File: config.mk
export PLATFORM = asap7
export DESIGN_NAME = inta_sequencer
export DESIGN_NICKNAME = d
export VERILOG_FILES = /design/src/rtl/pic_pkg.sv /design/src/rtl/isr_priority_find.sv /design/src/rtl/inta_sequencer.sv
export SDC_FILE = /design/constraint.sdc
export NUM_CORES = 1
export LEC_CHECK = 0
export ABC_AREA = 1
export BUFFER_PORTS_ARGS = -buffer_cell BUFx2_ASAP7_75t_R
export CELL_PAD_IN_SITES_DETAIL_PLACEMENT = 1
export CELL_PAD_IN_SITES_GLOBAL_PLACEMENT = 2
export CORE_MARGIN = 2
export CORE_UTILIZATION = 33
export CORNER = BC
export DETAILED_ROUTE_END_ITERATION = 6
export PLACE_DENSITY_LB_ADDON = 0.1
export SYNTH_ARGS = -nofsm -noshare
export SYNTH_HDL_FRONTEND = slang
export SYNTH_SLANG_ARGS = --single-unit
export TNS_END_PERCENT = 20
File: constraint.sdc
# times in ps, capacitances in fF
create_clock -name clk -period 260 [get_ports clk]
set_clock_uncertainty 15 [all_clocks]
set_input_delay 65 -clock clk [delete_from_list [all_inputs] [get_ports clk]]
set_output_delay 65 -clock clk [all_outputs]
set_load 0.5 [all_outputs]
File: src/rtl/pic_pkg.sv
// pic_pkg: shared types and defaults for the interrupt acknowledge sequencer
package pic_pkg;
  typedef logic [2:0] level_t;
  typedef enum logic [2:0] {S_IDLE, S_REQ, S_ACK1, S_GAP, S_ACK2} state_e;
  localparam level_t SPUR_LVL_DEF = 3'd7;
endpackage

File: src/rtl/isr_priority_find.sv
// isr_priority_find: highest-priority set isr bit, priority starting just above lowest_prio
module isr_priority_find
  import pic_pkg::*;
(
  input  logic [7:0] isr,
  input  level_t     lowest_prio,
  output logic       found,
  output level_t     level
);
  level_t l;
  // scan from lowest priority upward so the highest-priority hit is written last
  always_comb begin
    found = 1'b0;
    level = lowest_prio;
    l = '0;
    for (int i = 7; i >= 0; i--) begin
      l = lowest_prio + 3'(i) + 3'd1;
      if (isr[l]) begin
        found = 1'b1;
        level = l;
      end
    end
  end
endmodule

File: src/rtl/inta_sequencer.sv
// inta_sequencer: two-pulse INTA handshake, in-service tracking and EOI handling
module inta_sequencer
  import pic_pkg::*;
#(
  parameter int     TIMEOUT_CYC = 255,
  parameter level_t SPUR_LVL    = SPUR_LVL_DEF
) (
  input  logic       clk,
  input  logic       reset_n,
  input  logic       req_valid,
  input  level_t     req_level,
  input  logic       inta_n,
  input  logic [4:0] vec_base,
  input  logic       aeoi,
  input  logic       eoi_valid,
  input  logic       eoi_specific,
  input  logic       eoi_rotate,
  input  level_t     eoi_level,
  output logic       int_out,
  output logic [7:0] isr,
  output logic [7:0] irr_clr,
  output logic [7:0] data_out,
  output logic       data_oe,
  output level_t     lowest_prio
);
  state_e     state_q, state_d;
  level_t     level_q, level_d, lowest_prio_q, lowest_prio_d, found_lvl;
  logic       spur_q, spur_d, inta_q, int_out_q, int_out_d, data_oe_q, data_oe_d;
  logic       found, fall, rise;
  logic [7:0] isr_q, isr_d, irr_clr_q, irr_clr_d, data_out_q, data_out_d;
  logic [7:0] set_m, aeoi_m, eoi_m;
  logic [9:0] cnt_q, cnt_d;

  isr_priority_find u_find (
    .isr        (isr_q),
    .lowest_prio(lowest_prio_q),
    .found      (found),
    .level      (found_lvl)
  );

  // next-state: acknowledge FSM, gap timeout, EOI clears and rotation
  always_comb begin
    fall = inta_q & ~inta_n;
    rise = ~inta_q & inta_n;
    state_d = state_q;
    level_d = level_q;
    spur_d = spur_q;
    cnt_d = cnt_q;
    int_out_d = int_out_q;
    set_m = '0;
    aeoi_m = '0;
    case (state_q)
      S_IDLE: if (req_valid) begin
        state_d = S_REQ;
        int_out_d = 1'b1;
      end
      S_REQ: if (fall) begin
        state_d = S_ACK1;
        level_d = req_valid ? req_level : SPUR_LVL;
        spur_d = ~req_valid;
        int_out_d = 1'b0;
        cnt_d = '0;
        set_m = req_valid ? 8'd1 << req_level : '0;
      end else if (!req_valid) begin
        state_d = S_IDLE;
        int_out_d = 1'b0;
      end
      S_ACK1: if (rise) state_d = S_GAP;
      S_GAP: if (fall) state_d = S_ACK2;
        else if (cnt_q == 10'(TIMEOUT_CYC - 1)) state_d = S_IDLE;
        else cnt_d = cnt_q + 10'd1;
      S_ACK2: if (rise) begin
        state_d = S_IDLE;
        aeoi_m = (aeoi && !spur_q) ? 8'd1 << level_q : '0;
      end
      default: state_d = S_IDLE;
    endcase
    eoi_m = !eoi_valid ? '0 : eoi_specific ? 8'd1 << eoi_level : found ? 8'd1 << found_lvl : '0;
    lowest_prio_d = !(eoi_valid && eoi_rotate) ? lowest_prio_q :
                    eoi_specific ? eoi_level : found ? found_lvl : lowest_prio_q;
    isr_d = (isr_q & ~(eoi_m | aeoi_m)) | set_m;
    irr_clr_d = set_m;
    data_oe_d = (state_d == S_ACK2) && !inta_n;
    data_out_d = data_oe_d ? {vec_base, level_d} : '0;
  end

  // state and registered outputs
  always_ff @(posedge clk) begin
    if (!reset_n) begin
      state_q <= S_IDLE;
      level_q <= '0;
      spur_q <= 1'b0;
      cnt_q <= '0;
      inta_q <= 1'b1;
      int_out_q <= 1'b0;
      isr_q <= '0;
      irr_clr_q <= '0;
      data_out_q <= '0;
      data_oe_q <= 1'b0;
      lowest_prio_q <= 3'd7;
    end else begin
      state_q <= state_d;
      level_q <= level_d;
      spur_q <= spur_d;
      cnt_q <= cnt_d;
      inta_q <= inta_n;
      int_out_q <= int_out_d;
      isr_q <= isr_d;
      irr_clr_q <= irr_clr_d;
      data_out_q <= data_out_d;
      data_oe_q <= data_oe_d;
      lowest_prio_q <= lowest_prio_d;
    end
  end

  assign int_out = int_out_q;
  assign isr = isr_q;
  assign irr_clr = irr_clr_q;
  assign data_out = data_out_q;
  assign data_oe = data_oe_q;
  assign lowest_prio = lowest_prio_q;
endmodule

==> flow_metrics.env, run 1 <==
export IMPL_status="finished with violations"
export IMPL_violations="setup timing"
export IMPL_hold_end="data_out[3]"
export IMPL_crit_type="register to register"
export IMPL_r2r_setup_slack_ps=-28
export IMPL_cp_num_buf_inv=2
export IMPL_final_common_cell="INVx1"
export IMPL_synth_area_um2=46.8
export IMPL_clockBufferDepth=2
export IMPL_nets=526
export IMPL_drive_gt1_share_pct=31.7
export IMPL_final_hold_viol_count=0
export IMPL_die_area_um2=253
export IMPL_ant_nets=0
export IMPL_setup_slack_ps=-27.9
export IMPL_place_ws_ps=-32.3
export IMPL_cap_violations=0
export IMPL_synthCells=407
export IMPL_min_path_type="primary input to register"
export IMPL_cts_buffers=5
export IMPL_clk_root_buffer_cell="BUFx4"
export IMPL_grt_util_all_layers_pct=5.47
export IMPL_ys_types=36
export IMPL_cts_tree="done"
export IMPL_grt_pass1_vias=3571
export IMPL_start_util_pct=34.1
export IMPL_worst_setup_path_start_kind="register"
export IMPL_most_common_layout_cells="INVx1, BUFx3, DFFHQNx1, BUFx2, NOR2x1"
export IMPL_rows=43
export IMPL_grt_setup_unrepaired="yes"
export IMPL_fmax_mhz=3470
export IMPL_drcViolationCount=0
export IMPL_crit_family="compound AO/OA/AOI/OAI gates"
export IMPL_overflow=0
export IMPL_yosys_area_top_type="DFFHQNx1"
export IMPL_worst_setup_path_end_kind="register"
export IMPL_synth_seq_cells=47
export IMPL_setup_viol=11
export IMPL_io_pins=48
export IMPL_ys_warn_count=1
export IMPL_p_leak_nw=40.6
export IMPL_reg2reg_from="lowest_prio[1]"
export IMPL_peakVddDrop_v=0.00387
export IMPL_grt_max_degree=17
export IMPL_clk_pin_slew_worst_paths_ps=22
export IMPL_cp_required_ps=281
export IMPL_yosysSeqAreaShare_pct=29.3
export IMPL_synth_area_per_cell_um2=0.115
export IMPL_fin_crit_sh_pct=111
export IMPL_grt_pass1_wl_mm=1.77
export IMPL_yosys_area_top_type_share_pct=29.3
export IMPL_fp_coreArea_um2=137
export IMPL_htreeDepth=2
export IMPL_drt_initial_drc_count=68
export IMPL_cts_sinks=47
export IMPL_final_util_pct=42.3
export IMPL_holdPathStages=2
export IMPL_num_antenna_cells=0
export IMPL_worst_pin_slew_ps=57.6
export IMPL_io_buffer_count=47
export IMPL_cp_arrival_ps=309
export IMPL_drt_pass1_iter_count=3
export IMPL_dieHeight_um=15.9
export IMPL_ys_top_cells_by_area="DFFHQNx1, AOI21x1, NOR2x1"
export IMPL_wl_mm=1.11
export IMPL_critPathMaxFanout=7
export IMPL_routedWlPerCell_um=1.87
export IMPL_dp_hpwl_um=968
export IMPL_period_minus_slack_ps=288
export IMPL_r2r_end="isr[3]"
export IMPL_min_from="vec_base[0]"
export IMPL_maxSlewHeadroom_pct=82.0
export IMPL_crit_slowest_cell="DFFHQNx1"
export IMPL_powerDensity_nw_per_um2=10300
export IMPL_crit_chain="BUFx6f > XOR2x2 > OAI21x1 > INVx1 > OAI21x1 > NAND2x2 > NOR2x2 > AOI21x1 > NAND2x1 > XOR2x2 > AOI21x1 > NAND2x1 > AOI21x1 > OAI21x1"
export IMPL_synth_fp_nets=426
export IMPL_max_stage_delay_ps=41
export IMPL_place_congestion=0.535
export IMPL_synthToLayoutAreaGrowth_pct=24.0
export IMPL_route_vias_total=3617
export IMPL_via_per_inst=6.09
export IMPL_die_w_um=15.9
export IMPL_slew_viol_final=0
export IMPL_clock_latency_ps=44
export IMPL_ff2ff_path_depth=14
## logic make-up after synthesis
kind of cell / after synthesis / share of synthesized area [%]
AOI/OAI and AO/OA: 93 / 22.8
xor gates and xnor gates: 7 / 2.40
buffers and inverters: 96 / 11.0
DFF: 47 / 29.3
and+or+nand+nor: 164 / 34.5
## flip-flops by register name, indices dropped and copies added, names as in the netlist
| signal | cells |
|---|---|
| cnt_q | 10 |
| data_out | 8 |
| irr_clr | 8 |
| isr | 8 |
| level_q | 3 |
| lowest_prio | 3 |
| state_q | 3 |
| data_oe | 1 |
| int_out | 1 |
| inta_q | 1 |
| spur_q | 1 |
## worst max path at each step
stage,from,endpoint,slack [ps],cells past startpoint
floorplan,lowest_prio[0],isr[3],-22,14
global placement,lowest_prio[0],isr[6],-31,13
detailed placement,lowest_prio[0],isr[2],-32,14
CTS,lowest_prio[1],isr[3],-28,14
global route,lowest_prio[1],isr[3],-39,14
finish,lowest_prio[1],isr[3],-28,14
## cells in the mapped netlist (all sizes together)
cell type,count
AND2,13
AND3,18
AND4,1
AND5,16
AO21,15
AO22,2
AO32,1
AOI21,31
AOI211,1
AOI22,2
AOI221,2
BUF,12
DFFHQN,47
INV,84
NAND2,42
NAND3,6
NOR2,45
NOR3,1
OA21,6
OA211,4
OAI21,28
OAI22,1
OR3,9
OR4,12
OR5,1
XNOR2,2
XOR2,5
## metal layers
metal  vias up  wire [um]  GRT usage, %
M2        1924        412          10.6
M3         112        586          12.3
M1        1544          -             -
M7           -          0             0
M5           0         44          1.54
M4          37         66          1.79
M6           0          0             0
## timing repair
| action | in CTS | in global routing |
|---|---|---|
| setup buffers | 3 | 0 |
| resized for setup | 1 | 0 |
| hold endpoints to repair | 0 | 0 |
| setup endpoints to repair | 11 | 11 |
| hold buffers | 0 | 0 |
| pin swaps | 5 | 1 |
## worst register-to-register path: cells and delay by family (launching register included)
kind	cells	stage delay [ps]
xor+xnor	2	69
flops	1	41
buf+inv	2	28
simple gates	4	51
compound gates	6	76
## metrics by stage
step / total power, W / cell area, um^2 / hold slack, ps / setup TNS [ps] / std cells
after floorplan: 0.000364 / 46.8 / 24.2 / -154 / 407
after global placement: 0.000397 / 56.6 / 25.8 / -279 / 583
after detailed placement: 0.000398 / 56.6 / 26.7 / -296 / 583
after CTS: 0.000603 / 58.1 / 13.7 / -269 / 594
after global routing: 0.000614 / 58.1 / 12.4 / -390 / 594
final: 0.000597 / 58.1 / 14.5 / -261 / 594
## power by group
part | switching [W] | leakage (nW) | internal, W | total (W)
Combinational | 0.0000616 | 32.0 | 0.0000448 | 0.000106
Clock | 0.0000993 | 1.01 | 0.000110 | 0.000209
Sequential | 0.00000459 | 7.61 | 0.000276 | 0.000281
Total | 0.000165 | 40.6 | 0.000431 | 0.000597
## final cells by class
type	count	area, um^2
clock buffer	7	1.06
clock inverter	1	0.102
fill	981	79.2
inverter	84	3.82
multi-input combinational	264	28.0
sequential	47	13.7
tap	86	2.51
timing repair buffer	105	8.91
(Power assumes the default switching activity.)
==> inputs of run 2 (changes only) <==
Settings changed: CTS_BUF_LIST set to BUFx16f_ASAP7_75t_R.
==> flow_metrics.env, run 2 (synthesis results as in run 1) <==
export IMPL_status="finished with violations"
export IMPL_violations="setup timing"
export IMPL_dp_cells=583
export IMPL_rows=43
export IMPL_route_m4_wl_um=68
export IMPL_synthToLayoutAreaGrowth_pct=26.0
export IMPL_grt_setup_unrepaired="yes"
export IMPL_crit_chain="BUFx6f > XOR2x2 > OAI21x1 > INVx1 > OAI21x1 > NAND2x2 > NOR2x2 > AOI21x1 > NAND2x1 > XOR2x2 > AOI21x1 > NAND2x1 > AOI21x1 > OAI21x1"
export IMPL_largest_reg_flops=10
export IMPL_cts_tree="done"
export IMPL_grt_max_degree=17
export IMPL_combinationalPowerShare_pct=14.7
export IMPL_routedWlPerCell_um=1.88
export IMPL_final_common_cell="INVx1"
export IMPL_place_congestion=0.535
export IMPL_die_area_um2=253
export IMPL_die_w_um=15.9
export IMPL_p_leak_nw=41.6
export IMPL_clockBufferDepth=2
export IMPL_htreeDepth=2
export IMPL_period_minus_slack_ps=285
export IMPL_io_buffer_count=47
export IMPL_p_sw_w=0.000184
export IMPL_power_total_w=0.000723
export IMPL_peakVddDrop_v=0.00497
export IMPL_clk_pin_slew_worst_paths_ps=10
export IMPL_via_per_inst=6.11
export IMPL_sw_frac_of_total_pct=25.5
export IMPL_maxSlewHeadroom_pct=81.9
export IMPL_nets=527
export IMPL_most_common_layout_cells="INVx1, BUFx3, DFFHQNx1, BUFx2, NOR2x1"
export IMPL_fin_crit_sh_pct=110
export IMPL_wl_m2_um=410
export IMPL_wl_mm=1.12
export IMPL_drive_gt1_share_pct=31.8
export IMPL_holdBufCountCts=0
export IMPL_cap_violations=0
export IMPL_overflow=0
export IMPL_clock_latency_ps=33
export IMPL_ff2ff_path_depth=14
export IMPL_critPathMaxFanout=7
export IMPL_hold_end="cnt_q[6]"
export IMPL_powerDensity_nw_per_um2=12200
export IMPL_final_hold_viol_count=0
export IMPL_worst_pin_slew_ps=57.9
export IMPL_drt_initial_drc_count=74
export IMPL_max_stage_delay_ps=38
export IMPL_grt_pass1_wl_mm=1.78
export IMPL_num_antenna_cells=0
export IMPL_dieHeight_um=15.9
export IMPL_cts_buffers=5
export IMPL_worst_setup_path_end_kind="register"
export IMPL_largest_register="cnt_q"
export IMPL_fmax_mhz=3500
export IMPL_cts_sinks=47
export IMPL_grt_pass1_vias=3592
export IMPL_worst_setup_path_start_kind="register"
export IMPL_drcViolationCount=0
export IMPL_r2r_end="isr[3]"
export IMPL_crit_slowest_cell="DFFHQNx1"
export IMPL_cp_arrival_ps=294
export IMPL_cp_required_ps=269
export IMPL_crit_type="register to register"
export IMPL_dp_hpwl_um=968
export IMPL_min_from="cnt_q[6]"
export IMPL_fin_cells=595
export IMPL_setup_slack_ps=-25.4
export IMPL_clk_root_buffer_cell="BUFx16f"
export IMPL_route_vias_total=3633
export IMPL_io_pins=48
export IMPL_setup_viol=11
export IMPL_grt_util_all_layers_pct=5.52
export IMPL_slew_viol_final=0
export IMPL_dr_wl_m3_um=592
export IMPL_min_path_type="register to register"
export IMPL_p_seq_share_pct=39.4
export IMPL_internal_power_w=0.000538
export IMPL_r2r_setup_slack_ps=-25
export IMPL_ant_nets=0
export IMPL_power_clock_fraction_pct=46.0
export IMPL_reg2reg_from="lowest_prio[1]"
export IMPL_drt_pass1_iter_count=4
export IMPL_fp_coreArea_um2=137
export IMPL_start_util_pct=34.1
export IMPL_holdPathStages=1
run 2: worst max-delay path: cells and delay by family, from the launching register on:
kind	cells	cell delay, ps
compound gates	6	76
xor+xnor	2	66
simple gates	4	48
flops	1	38
buf+inv	2	27
run 2: what timing repair did:
action                                 CTS  global route
setup endpoints to repair               11            11
resized for setup                        1             0
setup buffers                            3             1
endpoints found under the hold margin    0             0
pin swaps                                5             2
run 2: metal layers:
layer | part of all wire, % | vias up | GRT usage, %
M1 | - | 1546 | -
M2 | 37 | 1936 | 10.7
M3 | 53 | 109 | 12.4
M4 | 6.1 | 42 | 1.79
M5 | 4.1 | 0 | 1.64
M6 | 0 | 0 | 0
M7 | 0 | - | 0
run 2: stage by stage:
step	setup WS [ps]	hold slack [ps]	TNS [ps]	util (%)	cell area [um^2]
5_1_grt	-36.4	26.6	-358	43.0	59.0
3_5_place_dp	-32.3	26.7	-296	41.2	56.6
6_report	-25.4	27.9	-233	43.0	59.0
2_1_floorplan	-22.4	24.2	-154	-	46.8
3_3_place_gp	-30.7	25.8	-279	41.2	56.6
4_1_cts	-26.8	27.1	-251	42.9	59.0
run 2: worst max path at each step:
| stage | startpoint | end | slack, ps | cells after the start |
|---|---|---|---|---|
| final | lowest_prio[1] | isr[3] | -25 | 14 |
| after global routing | lowest_prio[0] | isr[7] | -36 | 15 |
| after CTS | lowest_prio[1] | isr[3] | -27 | 14 |
| after detailed placement | lowest_prio[0] | isr[2] | -32 | 14 |
| after global placement | lowest_prio[0] | isr[6] | -31 | 13 |
| after floorplan | lowest_prio[0] | isr[3] | -22 | 14 |
run 2: cell type report:
type | count | area (um^2)
fillers | 977 | 78.3
multi-input cells | 264 | 28.0
flip-flops and latches | 47 | 13.7
repair buffers | 106 | 8.94
inverters | 84 | 3.82
well taps | 86 | 2.51
clock buffers | 6 | 1.92
clock inverters | 2 | 0.160
run 2: power by group through the flow:
stage,clock (W),sequential [W],combinational (W)
2_1_floorplan,0,0.000291,0.0000735
3_3_place_gp,0,0.000292,0.000105
3_5_place_dp,0,0.000292,0.000105
4_1_cts,0.000339,0.000285,0.000107
5_1_grt,0.000346,0.000284,0.000112
6_report,0.000332,0.000285,0.000106
==> inputs of run 3 (changes only) <==
Settings changed: RECOVER_POWER set to 100.
==> flow_metrics.env, run 3 (synthesis results as in run 1) <==
export IMPL_most_common_layout_cells="INVx1, BUFx2, DFFHQNx1, BUFx3, NOR2x1"
export IMPL_clk_pin_slew_worst_paths_ps=10
export IMPL_worst_setup_path_start_kind="register"
export IMPL_die_area_um2=253
export IMPL_clk_root_buffer_cell="BUFx16f"
export IMPL_cap_violations=0
export IMPL_largest_reg_flops=10
export IMPL_dpl_instance_area_um2=56.6
export IMPL_route_vias_total=3631
export IMPL_routedWlPerCell_um=1.88
export IMPL_die_w_um=15.9
export IMPL_worst_pin_slew_ps=57.9
export IMPL_crit_slowest_cell="DFFHQNx1"
export IMPL_via_per_inst=6.10
export IMPL_cts_buffers=5
export IMPL_dp_cells=583
export IMPL_dp_hpwl_um=968
export IMPL_grt_pass1_vias=3592
export IMPL_cts_sinks=47
export IMPL_largest_register="cnt_q"
export IMPL_final_util_pct=42.9
export IMPL_fin_area_um2=58.9
export IMPL_clockBufferDepth=2
export IMPL_min_path_type="register to register"
export IMPL_violations="setup timing"
export IMPL_start_util_pct=34.1
export IMPL_critPathMaxFanout=7
export IMPL_wl_mm=1.12
export IMPL_fmax_mhz=3510
export IMPL_cp_num_buf_inv=2
export IMPL_max_stage_delay_ps=38
export IMPL_cts_tree="done"
export IMPL_power_total_w=0.000722
export IMPL_dieHeight_um=15.9
export IMPL_htreeDepth=2
export IMPL_fin_cells=595
export IMPL_grt_setup_unrepaired="yes"
export IMPL_rows=43
export IMPL_status="finished with violations"
export IMPL_grt_pass1_wl_mm=1.78
export IMPL_drcViolationCount=0
export IMPL_final_common_cell="INVx1"
export IMPL_fin_crit_sh_pct=110
export IMPL_p_leak_nw=41.2
export IMPL_num_antenna_cells=0
export IMPL_grt_util_all_layers_pct=5.52
export IMPL_nets=527
export IMPL_place_congestion=0.535
export IMPL_drt_initial_drc_count=72
export IMPL_slew_viol_final=0
export IMPL_overflow=0
export IMPL_setup_viol=11
export IMPL_final_hold_viol_count=0
export IMPL_io_buffer_count=47
export IMPL_holdWs_ps=27.9
export IMPL_drive_gt1_share_pct=31.8
export IMPL_synthToLayoutAreaGrowth_pct=25.7
export IMPL_peakVddDrop_v=0.00497
export IMPL_ant_nets=0
export IMPL_period_minus_slack_ps=285
export IMPL_io_pins=48
export IMPL_drt_pass1_iter_count=4
export IMPL_worst_setup_path_end_kind="register"
export IMPL_grt_max_degree=17
export IMPL_cp_arrival_ps=294
export IMPL_fill_cells=983
export IMPL_fp_coreArea_um2=137
export IMPL_maxSlewHeadroom_pct=81.9
export IMPL_setup_slack_ps=-25.3
export IMPL_cp_required_ps=269
export IMPL_crit_chain="BUFx6f > XOR2x2 > OAI21x1 > INVx1 > OAI21x1 > NAND2x2 > NOR2x2 > AOI21x1 > NAND2x1 > XOR2x2 > AOI21x1 > NAND2x1 > AOI21x1 > OAI21x1"
export IMPL_crit_family="compound AO/OA/AOI/OAI gates"
export IMPL_crit_type="register to register"
export IMPL_powerDensity_nw_per_um2=12300
export IMPL_clock_latency_ps=33
run 3: power breakdown:
group,total (W),leakage (nW),internal [W],switching [W]
Clock,0.000332,2.07,0.000214,0.000118
Sequential,0.000285,7.61,0.000280,0.00000456
Combinational,0.000105,31.6,0.0000439,0.0000615
Total,0.000722,41.2,0.000538,0.000184
run 3: routing by layer:
metal / routed length [um] / track usage (%) / share of wire, %
M3: 591 / 12.4 / 53
M6: 0 / 0 / 0
M5: 46 / 1.64 / 4.1
M7: 0 / 0 / 0
M4: 70 / 1.79 / 6.3
M2: 410 / 10.7 / 37
run 3: metrics by stage:
stage          worst slack, ps  TNS [ps]
3_3_place_gp             -30.7      -279
3_5_place_dp             -32.3      -296
4_1_cts                  -26.8      -251
2_1_floorplan            -22.4      -154
5_1_grt                  -36.4      -358
6_report                 -25.3      -232
run 3: cell type report:
| class | count | area [um^2] | share of cell area (%) |
|---|---|---|---|
| Clock buffer | 6 | 1.92 | 3.27 |
| Clock inverter | 2 | 0.160 | 0.272 |
| Inverter | 84 | 3.82 | 6.49 |
| Multi-Input combinational cell | 264 | 28.0 | 47.5 |
| Sequential cell | 47 | 13.7 | 23.3 |
| Tap cell | 86 | 2.51 | 4.26 |
| Timing Repair Buffer | 106 | 8.78 | 14.9 |
run 3: what timing repair did:
item	CTS	global route
setup buffers	3	1
hold buffers	0	0
resized for setup	1	0
pin swaps	5	2
endpoints found under the setup margin	11	11
run 3: worst paths after layout:
path	end	cells after the start	startpoint	slack (ps)
max	isr[3]	14	lowest_prio[1]	-25
min	cnt_q[6]	1	cnt_q[6]	28
max reg2reg	isr[3]	14	lowest_prio[1]	-25
min reg2reg	cnt_q[6]	1	cnt_q[6]	28
